<file path="config.mk">
export PLATFORM = ihp-sg13g2
export DESIGN_NAME = mips_bus_bridge_flat
export DESIGN_NICKNAME = d
export VERILOG_FILES = /design/src/rtl/mips_bus_bridge_if.sv /design/src/rtl/mips_bus_bridge.sv /design/src/flat_wrapper.sv
export SDC_FILE = /design/constraint.sdc
export NUM_CORES = 1
export LEC_CHECK = 0
export CORE_ASPECT_RATIO = 0.6
export CORE_MARGIN = 20
export CORE_UTILIZATION = 50
export CTS_CLUSTER_DIAMETER = 200
export DETAILED_ROUTE_END_ITERATION = 12
export DONT_BUFFER_PORTS = 1
export HOLD_SLACK_MARGIN = 0.12
export PLACE_DENSITY = 0.7
export RECOVER_POWER = 100
export SLEW_MARGIN = 20
export SYNTH_ARGS = -nofsm -noshare
export SYNTH_HDL_FRONTEND = slang
export SYNTH_SLANG_ARGS = --single-unit
</file>
<file path="constraint.sdc">
create_clock -name clk -period 1.3 [get_ports clk]
set_clock_uncertainty 0.05 [all_clocks]
set_input_delay 0.13 -clock clk [delete_from_list [all_inputs] [get_ports clk]]
set_output_delay 0.13 -clock clk [all_outputs]
set_load 0.05 [all_outputs]
</file>
<file path="src/rtl/mips_bus_bridge_if.sv">
// Bus bundle between mips_core, the data RAM and the peripheral channels.
// The bridge takes the slave view; the core/RAM/peripheral side takes the master view.
interface mips_bus_bridge_if #(
  parameter int DATA_W   = 32,
  parameter int ADDR_W   = 32,
  parameter int N_PERIPH = 4
);
  logic                       mem_ren;
  logic                       mem_wen;
  logic [ADDR_W-1:0]          mem_addr;
  logic [DATA_W-1:0]          mem_dout;
  logic [DATA_W-1:0]          mem_din;
  logic                       mem_stall;
  logic                       ram_we;
  logic [ADDR_W-1:0]          ram_addr;
  logic [DATA_W-1:0]          ram_din;
  logic [DATA_W-1:0]          ram_dout;
  logic [N_PERIPH-1:0]        per_req;
  logic                       per_we;
  logic [ADDR_W-1:0]          per_addr;
  logic [DATA_W-1:0]          per_wdata;
  logic [N_PERIPH*DATA_W-1:0] per_rdata;
  logic [N_PERIPH-1:0]        per_ack;
  logic                       err_clr;
  logic                       bus_err;

  modport slave (
    input  mem_ren, mem_wen, mem_addr, mem_dout, ram_dout, per_rdata, per_ack, err_clr,
    output mem_din, mem_stall, ram_we, ram_addr, ram_din, per_req, per_we, per_addr,
           per_wdata, bus_err
  );

  modport master (
    output mem_ren, mem_wen, mem_addr, mem_dout, ram_dout, per_rdata, per_ack, err_clr,
    input  mem_din, mem_stall, ram_we, ram_addr, ram_din, per_req, per_we, per_addr,
           per_wdata, bus_err
  );
endinterface

</file>
<file path="src/rtl/mips_bus_bridge.sv">
// Data-side interconnect: routes core accesses to the data RAM or N_PERIPH req/ack channels.
// Optional bus watchdog enabled by defining BUS_TIMEOUT_EN.
module mips_bus_bridge #(
  parameter int              DATA_W      = 32,
  parameter int              ADDR_W      = 32,
  parameter int              N_PERIPH    = 4,
  parameter int              CH_LSB      = 12,
  parameter int              TIMEOUT_CYC = 255,
  parameter logic [DATA_W-1:0] ERR_DATA  = 32'hDEAD_BEEF
) (
  input  logic              clk,
  input  logic              rst,
  mips_bus_bridge_if.slave  bus
);
  localparam int CH_W = (N_PERIPH > 1) ? $clog2(N_PERIPH) : 1;

  typedef enum logic [1:0] {IDLE, RAM_RD, PER_WAIT, DONE} state_t;

  state_t              state_q, state_d;
  logic [CH_W-1:0]     ch_q, ch_d;
  logic [ADDR_W-1:0]   addr_q, addr_d;
  logic [DATA_W-1:0]   wdata_q, wdata_d;
  logic                we_q, we_d;
  logic [DATA_W-1:0]   rdata_q, rdata_d;
  logic                bus_err_q, bus_err_d;

  logic                access, per_space, unmapped, timeout;
  logic [7:0]          ch_field;
  logic [DATA_W-1:0]   ch_rdata [N_PERIPH];

  // E/F top nibble both share the pattern 3'b111 in the top three bits.
  assign access    = bus.mem_ren | bus.mem_wen;
  assign per_space = (bus.mem_addr[ADDR_W-1 -: 3] == 3'b111);
  assign ch_field  = bus.mem_addr[CH_LSB +: 8];
  // Below N_PERIPH implies both a legal index and zero bits above the index field.
  assign unmapped  = (int'(ch_field) >= N_PERIPH);

  genvar gi;
  generate
    for (gi = 0; gi < N_PERIPH; gi++) begin : g_ch
      assign ch_rdata[gi]    = bus.per_rdata[gi*DATA_W +: DATA_W];
      assign bus.per_req[gi] = (state_q == PER_WAIT) && (ch_q == CH_W'(gi));
    end
  endgenerate

`ifdef BUS_TIMEOUT_EN
  localparam int CNT_W = $clog2(TIMEOUT_CYC + 1);
  logic [CNT_W-1:0] cnt_q, cnt_d;

  // Counter is zero whenever PER_WAIT is entered, so the limit counts PER_WAIT cycles.
  always_comb begin
    cnt_d = '0;
    if (state_q == PER_WAIT) cnt_d = cnt_q + 1'b1;
  end

  always_ff @(posedge clk) begin
    if (rst) cnt_q <= '0;
    else     cnt_q <= cnt_d;
  end

  assign timeout = (cnt_q == CNT_W'(TIMEOUT_CYC - 1));
`else
  assign timeout = 1'b0;
`endif

  always_comb begin
    state_d       = state_q;
    ch_d          = ch_q;
    addr_d        = addr_q;
    wdata_d       = wdata_q;
    we_d          = we_q;
    rdata_d       = rdata_q;
    bus_err_d     = bus_err_q;
    bus.mem_stall = 1'b0;
    bus.ram_we    = 1'b0;
    bus.mem_din   = '0;
    if (bus.err_clr) bus_err_d = 1'b0;
    case (state_q)
      IDLE: begin
        if (access) begin
          if (!per_space) begin
            if (bus.mem_wen) begin
              bus.ram_we = 1'b1;
            end else begin
              bus.mem_stall = 1'b1;
              state_d       = RAM_RD;
            end
          end else begin
            bus.mem_stall = 1'b1;
            if (unmapped) begin
              bus_err_d = 1'b1;
              rdata_d   = ERR_DATA;
              state_d   = DONE;
            end else begin
              ch_d    = ch_field[CH_W-1:0];
              addr_d  = bus.mem_addr;
              wdata_d = bus.mem_dout;
              we_d    = bus.mem_wen;
              state_d = PER_WAIT;
            end
          end
        end
      end
      RAM_RD: begin
        bus.mem_din = bus.ram_dout;
        state_d     = IDLE;
      end
      PER_WAIT: begin
        bus.mem_stall = 1'b1;
        if (bus.per_ack[ch_q]) begin
          rdata_d = ch_rdata[ch_q];
          state_d = DONE;
        end else if (timeout) begin
          bus_err_d = 1'b1;
          rdata_d   = ERR_DATA;
          state_d   = DONE;
        end
      end
      DONE: begin
        bus.mem_din = rdata_q;
        state_d     = IDLE;
      end
      default: state_d = IDLE;
    endcase
  end

  always_ff @(posedge clk) begin
    if (rst) begin
      state_q   <= IDLE;
      ch_q      <= '0;
      addr_q    <= '0;
      wdata_q   <= '0;
      we_q      <= 1'b0;
      rdata_q   <= '0;
      bus_err_q <= 1'b0;
    end else begin
      state_q   <= state_d;
      ch_q      <= ch_d;
      addr_q    <= addr_d;
      wdata_q   <= wdata_d;
      we_q      <= we_d;
      rdata_q   <= rdata_d;
      bus_err_q <= bus_err_d;
    end
  end

  assign bus.ram_addr  = {2'b00, bus.mem_addr[ADDR_W-1:2]};
  assign bus.ram_din   = bus.mem_dout;
  assign bus.per_we    = (state_q == PER_WAIT) && we_q;
  assign bus.per_addr  = addr_q;
  assign bus.per_wdata = wdata_q;
  assign bus.bus_err   = bus_err_q;
endmodule

</file>
<file path="src/flat_wrapper.sv">
// flat-port wrapper written by rule: the top's interface ports become plain ports
module mips_bus_bridge_flat 
#(
  parameter int              DATA_W      = 32,
  parameter int              ADDR_W      = 32,
  parameter int              N_PERIPH    = 4,
  parameter int              CH_LSB      = 12,
  parameter int              TIMEOUT_CYC = 255,
  parameter logic [DATA_W-1:0] ERR_DATA  = 32'hDEAD_BEEF
)
  (clk, rst, bus_mem_ren, bus_mem_wen, bus_mem_addr, bus_mem_dout, bus_ram_dout, bus_per_rdata, bus_per_ack, bus_err_clr, bus_mem_din, bus_mem_stall, bus_ram_we, bus_ram_addr, bus_ram_din, bus_per_req, bus_per_we, bus_per_addr, bus_per_wdata, bus_bus_err);
  mips_bus_bridge_if #(.DATA_W(DATA_W), .ADDR_W(ADDR_W), .N_PERIPH(N_PERIPH)) bus_i ();
  input  logic clk;
  input  logic rst;
  input wire logic [$bits(bus_i.mem_ren)-1:0] bus_mem_ren;
  input wire logic [$bits(bus_i.mem_wen)-1:0] bus_mem_wen;
  input wire logic [$bits(bus_i.mem_addr)-1:0] bus_mem_addr;
  input wire logic [$bits(bus_i.mem_dout)-1:0] bus_mem_dout;
  input wire logic [$bits(bus_i.ram_dout)-1:0] bus_ram_dout;
  input wire logic [$bits(bus_i.per_rdata)-1:0] bus_per_rdata;
  input wire logic [$bits(bus_i.per_ack)-1:0] bus_per_ack;
  input wire logic [$bits(bus_i.err_clr)-1:0] bus_err_clr;
  output wire logic [$bits(bus_i.mem_din)-1:0] bus_mem_din;
  output wire logic [$bits(bus_i.mem_stall)-1:0] bus_mem_stall;
  output wire logic [$bits(bus_i.ram_we)-1:0] bus_ram_we;
  output wire logic [$bits(bus_i.ram_addr)-1:0] bus_ram_addr;
  output wire logic [$bits(bus_i.ram_din)-1:0] bus_ram_din;
  output wire logic [$bits(bus_i.per_req)-1:0] bus_per_req;
  output wire logic [$bits(bus_i.per_we)-1:0] bus_per_we;
  output wire logic [$bits(bus_i.per_addr)-1:0] bus_per_addr;
  output wire logic [$bits(bus_i.per_wdata)-1:0] bus_per_wdata;
  output wire logic [$bits(bus_i.bus_err)-1:0] bus_bus_err;
  assign bus_i.mem_ren = bus_mem_ren;
  assign bus_i.mem_wen = bus_mem_wen;
  assign bus_i.mem_addr = bus_mem_addr;
  assign bus_i.mem_dout = bus_mem_dout;
  assign bus_i.ram_dout = bus_ram_dout;
  assign bus_i.per_rdata = bus_per_rdata;
  assign bus_i.per_ack = bus_per_ack;
  assign bus_i.err_clr = bus_err_clr;
  assign bus_mem_din = bus_i.mem_din;
  assign bus_mem_stall = bus_i.mem_stall;
  assign bus_ram_we = bus_i.ram_we;
  assign bus_ram_addr = bus_i.ram_addr;
  assign bus_ram_din = bus_i.ram_din;
  assign bus_per_req = bus_i.per_req;
  assign bus_per_we = bus_i.per_we;
  assign bus_per_addr = bus_i.per_addr;
  assign bus_per_wdata = bus_i.per_wdata;
  assign bus_bus_err = bus_i.bus_err;
  mips_bus_bridge #(.DATA_W(DATA_W), .ADDR_W(ADDR_W), .N_PERIPH(N_PERIPH), .CH_LSB(CH_LSB), .TIMEOUT_CYC(TIMEOUT_CYC), .ERR_DATA(ERR_DATA)) u_core (.clk(clk), .rst(rst), .bus(bus_i));
endmodule
</file>
# Word-level counts from Yosys, hierarchy flattened
# Index checks and enable logic that the tools add are counted.
# word_totals
ff_bits	102
latchBits	0
ramBits	0
mem_bits_ro	0
in_bits	233
elab_cells	67
n_memories	0
# classes
add_sub_neg	0
multipliers	0
n_div	0
magnitude_cmp	3
eq_ne	12
shift	0
muxes	30
n_bitwise	3
n_reduce_logical	12
# op_table
op	n
$mux W32	6
$pmux W32 S2	2
$bmux W32 S2	1
$mux W1	14
$eq A2 B2 Y1 const B	4
$ge A8 B3 Y1 const B	1
$mux W2	4
$ne A2 B1 Y1 const B	3
$pmux W2 S3	1
$logic_and A1 B1 Y1	5
$reduce_and A5 Y1	1
$eq A2 B1 Y1 const B	2
$logic_not A2 Y1	2
$reduce_and A4 Y1	1
$eq A3 B3 Y1 const B	1
$ge A3 B3 Y1 const B	1
$lt A2 B3 Y1 const B	1
$ne A3 B2 Y1 const B	1
$not A2 Y3	1
$reduce_and A3 Y1	1
$bmux W1 S2	1
$ne A2 B2 Y1 const B	1
$pmux W1 S2	1
$reduce_bool A2 Y1	1
3 further kinds	3

# Depth between registers and ports, before layout
# Gate-level depths: netlist of the first run.
# logic_depth
depth_word	6
depth_mapped	9
ltp_nobuf	5

# Worst setup path after synthesis of the first run
# Ideal clock, no wire load.
# synth_timing
path_type	reg2reg
startpoint	register, netlist name u_core.bus.per_addr[13]
endpoint	register u_core.rdata_q[10]
arrival_time_ns	1.307
required_time_ns	1.124
setup_slack_ns	-0.183
stages_incl_launch_ff	6
path_buffers	2
path_cell_list	dfrbpq_1 -> buf_8 -> buf_1 -> mux4_1 -> nor4_1 -> nor3_1
# synth_rtl
item	line	rtl
end signal, assigned	mips_bus_bridge.sv:142	rdata_q <= rdata_d;
end, declared	mips_bus_bridge.sv:24	logic [DATA_W-1:0] rdata_q, rdata_d;

# Final worst setup path of the first run
# layout_timing
startpoint	register u_core.state_q[1]
endpoint	register u_core.rdata_q[15]
# layout_between
elab_chain_cells	3
word_cells_on_any_way	9
cone_classes	eq/ne: 5; mux: 1; reduce/logical: 3
# layout_lines
item	line	rtl
start, declared	mips_bus_bridge.sv:19	state_t state_q, state_d;
start signal, assigned	mips_bus_bridge.sv:137	state_q <= state_d;
$eq A2 B2 Y1 or $logic_not A2 Y1 (tied branches)	mips_bus_bridge.sv:78	case (state_q)
$ne A2 B2 Y1 (no line), or another cell as far along	n/a	
$reduce_and A5 Y1 (no line)	n/a	
# Several ways; a longest one is shown, not always the timed one.
# A chain may end at the register's enable or synchronous reset.

==> results of run 1 <==
==> cells in the mapped netlist, types with 2 or more instances <==
cell,instances
nor4_1,25
nand4_1,8
nand2_1,113
and2_1,40
buf_2,15
mux4_1,32
dfrbpq_1,100
buf_8,8
nor3_1,30
buf_1,93
buf_4,6
mux2_1,34
nor4_2,2
or2_1,3
a21oi_1,84
inv_1,7
nand2b_1,8
nor2_1,11
o21ai_1,9
==> cell usage in the layout (no fill, tap or decap), types with 2 or more instances in the layout <==
cell,netlist,layout
buf_1,93,32
tielo,1,2
dfrbpq_1,100,97
dfrbpq_2,0,3
buf_8,8,62
mux4_1,32,32
nor3_1,30,25
buf_16,0,21
tiehi,1,100
nand2_1,113,113
dlygate4sd3_1,0,116
inv_1,7,19
nor4_2,2,5
a21oi_1,84,84
mux2_1,34,34
and2_1,40,35
buf_4,6,12
o21ai_1,9,9
nor3_2,1,6
buf_2,15,25
and2_2,0,5
nand2b_1,8,8
nor2_1,11,8
nor2_2,0,3
nor4_1,25,22
nand4_1,8,8
or2_1,3,2
==> per-layer routing <==
| layer | vias up | part of all wire [%] | global-route usage (%) |
|---|---|---|---|
| Metal1 | 2675 | - | - |
| Metal2 | 2906 | 54 | 30.1 |
| Metal3 | 285 | 40 | 17.7 |
| Metal4 | 2 | 5.9 | 0.900 |
| Metal5 | - | 0.083 | 0 |
==> worst register-to-register path, stage by stage, from the launching register on <==
cell and delay (ps):
dfrbpq_2 190, buf_2 90, buf_2 80, nand3b_1 60
nor2_2 50, nor3_2 150, buf_8 130, buf_8 90
a21oi_1 80, nor3_1 160
==> worst paths after layout <==
check,startpoint,to,slack [ps],cells after the start
setup / recovery,u_core.state_q[1],u_core.rdata_q[15],20,9
hold / removal,bus_per_rdata[18],u_core.rdata_q[18],120,3
setup reg to reg,u_core.state_q[1],u_core.rdata_q[15],20,9
hold reg to reg,u_core.we_q,u_core.we_q,240,2
==> layout make-up <==
class                   count  area (um2)  share of cell area, %
clock buffers              20         771                   4.94
clock inverters            12        65.3                  0.418
inverters                   7        38.1                  0.244
multi-input cells         408        4920                   31.5
flip-flops and latches    100        4900                   31.4
tie cells                 102         740                   4.74
repair buffers            248        4170                   26.7
==> where the power goes <==
group / switching (mW) / internal (mW) / total [mW]
clock: 0.970 / 1.90 / 2.87
combinational: 0.416 / 0.506 / 0.922
sequential: 0.0313 / 4.24 / 4.28
==> per-stage QoR <==
stage | worst slack [ps] | power, mW
finish | 16.1 | 8.06
global route | -36.1 | 8.26
floorplan | 3.88 | 4.92
CTS | 0.487 | 7.92
global placement | 67.9 | 4.88
detailed placement | 14.0 | 4.89
==> cell families after synthesis <==
logic type / after synthesis / synth area share (%)
AND/OR/NAND/NOR: 247 / 19.6
buffers and inverters: 129 / 10.4
flip-flops: 100 / 45.1
AO/OA/AOI/OAI: 95 / 7.98
multiplexers: 66 / 16.9
other: 2 / 0.134
==> what timing repair did <==
item / CTS / global route
endpoints found under the setup margin: 33 / 60
pin swaps: 1 / 7
hold buffers: 78 / 39
gates cloned: 0 / 0
setup buffers: 2 / 4
gates resized for setup: 32 / 40
hold endpoints to repair: 100 / 90
==> registers in the layout, summed over array words and instances, names as in the netlist <==
signal	cells
u_core.bus.per_wdata	32
u_core.bus.bus_err	1
u_core.we_q	1
u_core.rdata_q	32
u_core.state_q	2
u_core.bus.per_addr	32
==> results.md, run 1 <==
Setup path:
- The peak per-stage delay on the critical path is 190 ps.
- The slowest stage of the critical path belongs to the cell dfrbpq_2.
- In this run the worst path has a maximum fanout of 8.
- The critical path goes through buf_2 -> buf_2 -> nand3b_1 -> nor2_2 -> nor3_2 -> buf_8 -> buf_8 -> a21oi_1 -> nor3_1.
- The number of buffers and inverters on the critical path is 4.
- The worst path required time is 1390 ps.
- Grouping stages by cell kind, the critical path spends the most delay in simple AND/OR/NAND/NOR gates.
- At the worst endpoint, the arrival time is 1380 ps.
- The worst setup path is launched from a flip-flop.
- The worst setup path is captured at a flip-flop.
- The critical path class is reg -> reg.

Power:
- Power spread over the standard cell area amounts to 517 nW/um2.
- The worst ir drop on vdd is 0.0127 V.
- The leakage power total is 496 nW.

Synthesis:
- The number of distinct library cell variants in the gate-level netlist after synthesis is 30.
- For this run, the register share of the synthesized area comes to 45.1%.
- By area the synthesized netlist is led by dfrbpq_1 (45%), mux4_1 (11%), nand2_1 (7.5%).
- Synthesis inferred 100 register bits.
- The area share of the largest cell type after synthesis is 45.1%.
- The cell taking the most area after synthesis is dfrbpq_1.
- The mean cell area of the mapped netlist is 17.0 um2.
- The post-synth design cell area is 10900 um2.
- For this run, the number of Yosys warnings is 1.
- The top flip-flop cell by instance count after synthesis is dfrbpq_1.
- Synthesis produced 639 cells.

Run status:
- The checks that failed: fanout limit.
- The run finished, with violations left.

Min path:
- In this run the worst hold path is classified as in -> reg.

Floorplan:
- The I/O pin count is 401.
- The die is 154 um tall.
- The total area inside the core boundary comes to 20800 um2.
- The die is 230 um wide.
- The die covers 35500 um2.
- The number of tapcells is 0.
- The initial cell density of the core is 52.2%.
- The cell row count is 29.

STA:
- The number of hold violations in the final report is 0.
- The accumulated negative setup slack is 0 ps.
- The worst max-slew margin expressed relative to the limit is 88.2%.
- The worst hold slack after final layout is 118 ps.
- The max-fanout violation count came to 2.
- The final count of negative-setup-slack endpoints is 0.
- Dividing the final minimum period by the clock period gives 98.8%.
- The transition time at the pin with the least slew margin is 296 ps.
- Setup repair after global routing could not meet its margin everywhere.
- The minimum clock period after layout is 1280 ps.
- The number of max-slew violations in the final report was 0.
- The fmax is 779 MHz.

Clock network:
- The TritonCTS clock tree is done.
- The clock slew seen by the registers of the worst setup and hold paths is 30 ps.
- The later-pin clock latency in the skew report is 290 ps.
- The clock buffer count from CTS is 17.
- The root buffer cell chosen for the clock tree is buf_8.
- Clock tree synthesis found a total of 100 sinks.
- The number of H-tree levels is 4.
- The clock tree buffer depth is 2.

Final layout:
- Of the cells placed in the final design, the portion with a size suffix greater than 1 is 16.2%.
- The number of nets at the end of the flow is 1117.
- The layout has 792 filler cells.
- The share of the core filled with cells is 74.9%.
- The growth of design area from synthesis to finish is 43.6%.
- The final design area excluding fillers is 15600 um2.
- The count of non-filler cells in the finished layout is 897.
- The total inserted antenna cells is 0.

Routing:
- The number of design rule violations left after detail routing is 0.
- In the detailed route, the total length drawn on Metal3 is 13900 um.
- Detailed routing inserted a total of 5868 vias.
- The detailed router finished its first iteration with 478 violations.
- The total routed wire length on the Metal2 layer is 19100 um.
- The first detailed-routing pass took 5 iterations.
- The routed length per instance is 39.1 um.
- The number of vias per cell is 6.54.
- After detailed routing, the Metal4 layer carries 2080 um of wire.
- The count of nets left with antenna violations once routing finished came out at 0.
- Wires add up to 35100 um.

Global routing:
- For this run the aggregate overflow at the end of global routing stands at 0.
- Global routing used 11.8% of the available tracks across all layers.
- The first global-routing pass estimated 46300 um of wire.
- The number of antenna violations at the first check in global routing is 0.
- The number of global-route vias before repair is 5558.
- Entering global routing, the biggest net connects 97 pins.

Job:
- Max-cap violations in this run came to 0.

Placement:
- At the end of routability-driven placement, the weighted congestion stood at 0.617.
- The total placed instance area is 12400 um2.
- Input and output buffers added on the ports amount to 0.
- The number of cells in the design after placement is 741.
- Detailed placement finished with a half-perimeter wire length of 24600 um.
Note: power is estimated with default switching activity, not from simulation.
==> run 2: changes to the inputs <==
- GPL_TIMING_DRIVEN: not set -> 0
==> run 2 against run 1 <==
Effect of this change: sequential power barely moved; the flow finishes with violations (fanout limit, setup timing); worst hold slack better by 9.4 ps; sequential share of layout area is 4.2 points lower; critical path depth is 1 higher; total power increased by 6.5%; clock power is essentially flat; flip-flop and latch count did not move; fmax decreased by 13%; register-to-register slack got worse by 200 ps; first-iteration DRC count rose by 32%; design area up 15%.
==> results.md, run 2 (same netlist as run 1, synthesis figures left out) <==
Final layout:
- The count of non-filler cells in the finished layout is 1017.
- The share of the core filled with cells is 86.4%.
- The growth of design area from synthesis to finish is 65.7%.
- The most common cell after layout, fill and taps aside is dlygate4sd3_1.
- In the final layout, the share of cells above drive strength 1 is 24.0%.
- 0 antenna diodes ended up in the layout.
- The final design area excluding fillers is 18000 um2.
- In the layout the commonest cells are dlygate4sd3_1 (148), buf_1 (121), nand2_1 (100), tiehi (100), dfrbpq_1 (96).
- At the end of the flow, the number of nets in the layout was 1237.

Clock network:
- The clock net sink count is 100.
- In this run the deepest clock path goes through 2 buffers.
- Clock-pin slew was measured on the worst setup and hold paths at 30 ps.
- Counting the buffers created by CTS gives 17.
- The later-pin clock latency in the skew report is 300 ps.
- The CTS root buffer is buf_8.
- The number of H-tree levels is 4.
- The TritonCTS clock tree is done.

STA:
- Hold is met by 127 ps.
- The max-fanout violation count is 1.
- Setup repair after global routing could not meet its margin everywhere.
- The transition time at the pin with the least slew margin is 468 ps.
- The final period utilization is 114%.
- The minimum clock period after layout is 1480 ps.
- Setup violations remaining at the end of the flow were counted as 68.
- The number of hold violations in the final report is 0.
- The number of max-slew violations in the final report came to 0.
- Based on the critical path, the design can be clocked at up to 676 MHz.
- In this run the tightest slew margin relative to its limit is 81.3%.
- After layout, the worst setup slack is -179 ps.
- The accumulated negative setup slack is -6390 ps.

Routing:
- In the routed design, unresolved DRC markers number 0.
- The number of nets with antenna violations after routing is 0.
- The vias after detailed routing is 6717.
- The length of the first detailed-routing pass in iterations is 5.
- The number of vias per cell is 6.60.
- After detailed routing, the total wire length is 45700 um.
- The detailed router finished its first iteration with 629 violations.
- After detailed routing, the average wire length per cell comes to 45.0 um.

Floorplan:
- The die boundary height is 154 um.
- The die boundary width is 230 um.
- 401 I/O pins were placed.
- The cell row count is 29.
- The area of the die is 35500 um2.
- The initial cell density of the core is 52.2%.
- For this floorplan the total number of well-tap instances is 0.
- The standard cell core area is 20800 um2.

Placement:
- The last weighted congestion value of the routability-driven placer is 0.630.
- In this run the tool buffered the top-level ports with 0 buffer cells.
- In this run, placement finished with an instance count of 789.
- The total placed instance area is 12000 um2.
- Detailed placement finished with a half-perimeter wire length of 30300 um.

Power:
- The leakage power total is 402 nW.
- In this run the power density over the cells is 477 nW/um2.
- In this run, flip-flops and latches consume 49.9% of the power.
- The cell-internal power is 6.82 mW.
- The power dissipated by switching net loads is 1.77 mW.
- In this run, the clock network consumes 33.7% of the power.
- The worst ir drop on vdd is 0.0168 V.
- Per report_power, the combinational group accounts for 16.4% of the total.
- The net switching fraction of the power is 20.6%.

Setup path:
- Data on the critical path arrives at its endpoint at 1580 ps.
- In this design, the stage delay of the slowest critical-path cell is 280 ps.
- Of all nets on the critical path, the largest fanout is 8.
- The worst path required time is 1400 ps.
- The nature of the critical path endpoint is a flip-flop.
- The setup path with the least slack is of type reg -> reg.
- The startpoint type of the worst setup path is a flip-flop.
- Traced cell by cell, the critical path runs through buf_8 -> buf_16 -> nand3b_1 -> nor2_2 -> or2_1 -> buf_8 -> buf_16 -> buf_16 -> nor4_2 -> nor3_1.
- The slowest cell on the critical path is dfrbpq_2.
- Among the stages of the critical path, the cell type that occurs most often is buf_16.

Global routing:
- The number of global-route vias before repair is 6317.
- Global routing consumed, on the Metal4 layer, 2.19% of the routing resources.
- The number of antenna violations at the first check in global routing was 0.
- For this run, global-route usage on Metal3 was measured as 22.7%.
- Global routing used 15.4% of the available tracks.
- Global routing finished with a remaining overflow of 0.
- For this run, global-route usage on Metal2 was measured as 38.3%.
- The largest net degree at the start of global routing is 17.
- The first-pass GRT wire length is 58800 um.
- The layer flagged by global routing as most heavily used is Metal2.

Run status:
- The final reports fail on fanout limit, setup timing.
- The flow ran to the end, but the final reports show violations.

Min path:
- The min-delay analysis places its worst path in the category in -> reg.

Job:
- The tool flagged a number of max-cap violations equal to 0.
[run 2: changes by cell type in the layout (fill, tap and decap cells not counted), sizes merged]
cell,change
dlygate4sd3,+32
buf,+87
dlygate4sd2,+1
[run 2: layer usage]
metal   vias up  routed length (um)
Metal4       16                4410
Metal5        -                 187
Metal1     2916                   -
Metal2     3288               23400
Metal3      497               17700
[run 2: cell type report]
type	count	area [um2]
timing repair buffer	248	4400
clock inverter	12	65.3
fill	582	2830
clock buffer	20	771
inverter	7	52.6
tie	102	740
buffer	120	1600
sequential	100	4910
multi-input combinational	408	5470
[run 2: through the flow]
step | setup slack (ps) | total power [mW]
finish | -179 | 8.59
global placement | -238 | 5.02
floorplan | 3.88 | 4.92
global route | -220 | 8.76
detailed placement | -778 | 5.07
CTS | -140 | 8.40
[run 2: power groups by stage]
stage               registers (mW)  logic [mW]  clock network [mW]
floorplan                     4.30       0.619                   0
global placement              4.31       0.717                   0
detailed placement            4.31       0.760                   0
CTS                           4.27        1.21                2.92
global route                  4.28        1.46                3.03
finish                        4.28        1.41                2.90
[run 2: repair_timing]
action / CTS / global route
pin swaps: 44 / 56
resized for setup: 225 / 104
setup buffers: 32 / 19
hold buffers: 133 / 16
hold endpoints to repair: 82 / 8
setup endpoints to repair: 133 / 128
[run 2: final timing paths]
path	startpoint	to	slack (ps)	cells after the start
setup reg to reg	u_core.bus.per_addr[12]	u_core.rdata_q[15]	-180	10
hold / removal	bus_per_rdata[77]	u_core.rdata_q[13]	130	3
setup / recovery	u_core.bus.per_addr[12]	u_core.rdata_q[15]	-180	10
hold reg to reg	u_core.rdata_q[0]	u_core.rdata_q[0]	250	2
[run 2: worst max-delay path, delay by kind of cell, from the launching register on]
family / cells / cell delay [ps]
flip-flops: 1 / 280
AND/OR/NAND/NOR: 5 / 550
buffers and inverters: 5 / 450
==> run 3: changes to the inputs <==
- CTS_BUF_LIST: not set -> sg13g2_buf_2 sg13g2_buf_4 sg13g2_buf_8
==> run 3 against run 2 <==
Effect of this change: the flow still finishes with violations (fanout limit, setup timing); critical path depth down 1; die area unchanged; non-clock buffer count down 114; via count down 17%; worst setup slack better by 60 ps; global-route usage down 2.1 points; utilization down 13 points; sequential power about the same; design area down 15%; clock power down 35%; worst hold slack better by 12 ps.
==> results.md, run 3 (same netlist as run 1, synthesis figures left out) <==
Power:
- The leakage power total is 486 nW.
- Dividing total power by cell area gives a power density of 474 nW/um2.
- The worst ir drop on vdd is 0.00886 V.
- Power comes to 7.27 mW.

Global routing:
- The total overflow left after global routing is 0.
- The number of antenna violations at the first check in global routing is 0.
- The first global-routing pass estimated 51100 um of wire.
- Global routing consumed, over all layers together, 13.3% of the routing resources.
- The largest net degree at the start of global routing is 17.
- The number of global-route vias before repair is 5789.

Floorplan:
- The die covers 35500 um2.
- The cell row count is 29.
- 401 I/O pins were placed.
- From left edge to right edge, the die measures 230 um.
- The standard cell core area is 20800 um2.
- For this configuration, the core starts out at a cell density of 52.2%.
- The die boundary height is 154 um.
- Tap insertion was completed with 0 tapcells.

STA:
- The number of hold violations in the final report is 0.
- The transition time at the pin with the least slew margin is 419 ps.
- The final period utilization is 109%.
- The worst setup margin is -119 ps.
- The number of max-slew violations in the final report came to 0.
- The fmax is 704 MHz.
- Subtracting the final worst setup slack from the clock period gives 1420 ps.
- The worst hold slack after final layout is 139 ps.
- In this run the tightest slew margin relative to its limit is 83.3%.
- Setup violations remaining at the end of the flow were counted as 47.
- The max-fanout violation count is 1.
- Setup repair after global routing could not meet its margin everywhere.

Placement:
- The last weighted congestion value of the routability-driven placer is 0.630.
- The HPWL after detailed placement is 30300 um.
- During placement, the flow inserted port buffers numbering 0.
- Summing all placed instances gives a cell area of 12000 um2.
- At the placement stage, the worst setup path has a slack of -778 ps.

Min path:
- The class of the tightest hold or removal check is in -> reg.

Routing:
- Once detail routing completed, the nets flagged for antenna violations numbered 0.
- The vias after detailed routing is 5568.
- Using the TritonRoute via totals, the vias-per-cell ratio works out to 6.17.
- The routed length per instance is 41.4 um.
- The final wirelength is 37400 um.
- The number of design rule violations left after detail routing is 0.
- The length of the first detailed-routing pass in iterations is 4.
- The violation count after the first detailed-route iteration is 315.

Final layout:
- From synthesis to final layout, the design area changed by 41.3%.
- The fraction of layout cells with a size suffix above 1 is 21.9%.
- The most common cell after layout, fill and taps aside is buf_1.
- In the final design database the tool counted 1123 nets.
- The top cell types in the final layout, fill and taps aside, are buf_1 (111), nand2_1 (108), tiehi (100), dfrbpq_1 (97), a21oi_1 (72).
- The final design area excluding fillers is 15400 um2.
- The total inserted antenna cells is 0.

Clock network:
- The clock slew seen by the registers of the worst setup and hold paths is 40 ps.
- In this run the deepest clock path goes through 2 buffers.
- The number of H-tree levels is 4.
- Clock tree synthesis inserted a total of 17 buffers.
- TritonCTS built the clock tree.
- The clock net sink count is 100.
- The CTS root buffer is buf_8.
- For the worst-skew pair, the clock arrives at the later sink with an insertion delay of 240 ps.

Setup path:
- For the worst setup path, the data required time is 1350 ps.
- The startpoint type of the worst setup path is a flip-flop.
- Data arrives at the worst endpoint at 1470 ps.
- For flop-to-flop paths, the worst setup slack is -120 ps.
- The worst setup path is of the reg -> reg kind.
- The worst setup path is captured at a flip-flop.
- The largest fanout of any net on the critical path is 8.

Run status:
- The flow ran to the end, but the final reports show violations.
- The final reports fail on fanout limit, setup timing.

Job:
- The number of maximum-capacitance violations is 0.
[run 3: layout make-up]
| class | instances | area [um2] |
|---|---|---|
| Tie cell | 102 | 740 |
| Buffer | 119 | 1560 |
| Timing Repair Buffer | 135 | 2350 |
| Sequential cell | 100 | 4900 |
| Fill cell | 845 | 5480 |
| Inverter | 7 | 50.8 |
| Multi-Input combinational cell | 408 | 5260 |
| Clock inverter | 12 | 65.3 |
| Clock buffer | 20 | 428 |
[run 3: timing repair]
item,CTS,global route
endpoints found under the hold margin,57,0
endpoints found under the setup margin,132,115
resized for setup,181,72
pin swaps,49,29
hold buffers,58,0
setup buffers,18,12
[run 3: final timing paths]
path                                              start                  to  depth (start not counted)
worst max-delay path            u_core.bus.per_addr[13]   u_core.rdata_q[4]                          9
worst min-delay path                   bus_mem_addr[14]  u_core.bus.bus_err                          4
worst max register to register  u_core.bus.per_addr[13]   u_core.rdata_q[4]                          9
worst min register to register       u_core.rdata_q[15]  u_core.rdata_q[15]                          2
[run 3: per-layer routing]
metal / vias to the layer above / wire, um / part of all wire (%) / track usage, %
Metal1: 2688 / - / - / -
Metal5: - / 15 / 0.040 / 0
Metal2: 2702 / 19300 / 52 / 31.7
Metal4: 3 / 1240 / 3.3 / 0.542
Metal3: 175 / 16800 / 45 / 21.8
[run 3: metrics by stage]
| stage | util (%) | cells | setup TNS (ps) |
|---|---|---|---|
| detailed placement | 57.5 | 789 | -53440 |
| CTS | 71.0 | 893 | -3910 |
| floorplan | - | 739 | 0 |
| global route | 73.7 | 903 | -5060 |
| global placement | 55.7 | 739 | -9730 |
| finish | 73.7 | 903 | -2420 |
[run 3: where the power goes]
group	internal [mW]	total [mW]	switching [mW]
sequential	4.24	4.27	0.0319
clock	1.03	1.88	0.848
combinational	0.495	1.13	0.632
[run 3: worst max-delay path: stages, from the launching register on]
cell      delay [ps]
dfrbpq_2         270
buf_8            130
mux2_1           150
nor2_2            50
nor3_2           140
buf_8            130
buf_16            80
buf_16            70
nand4_1          140
o21ai_1           80
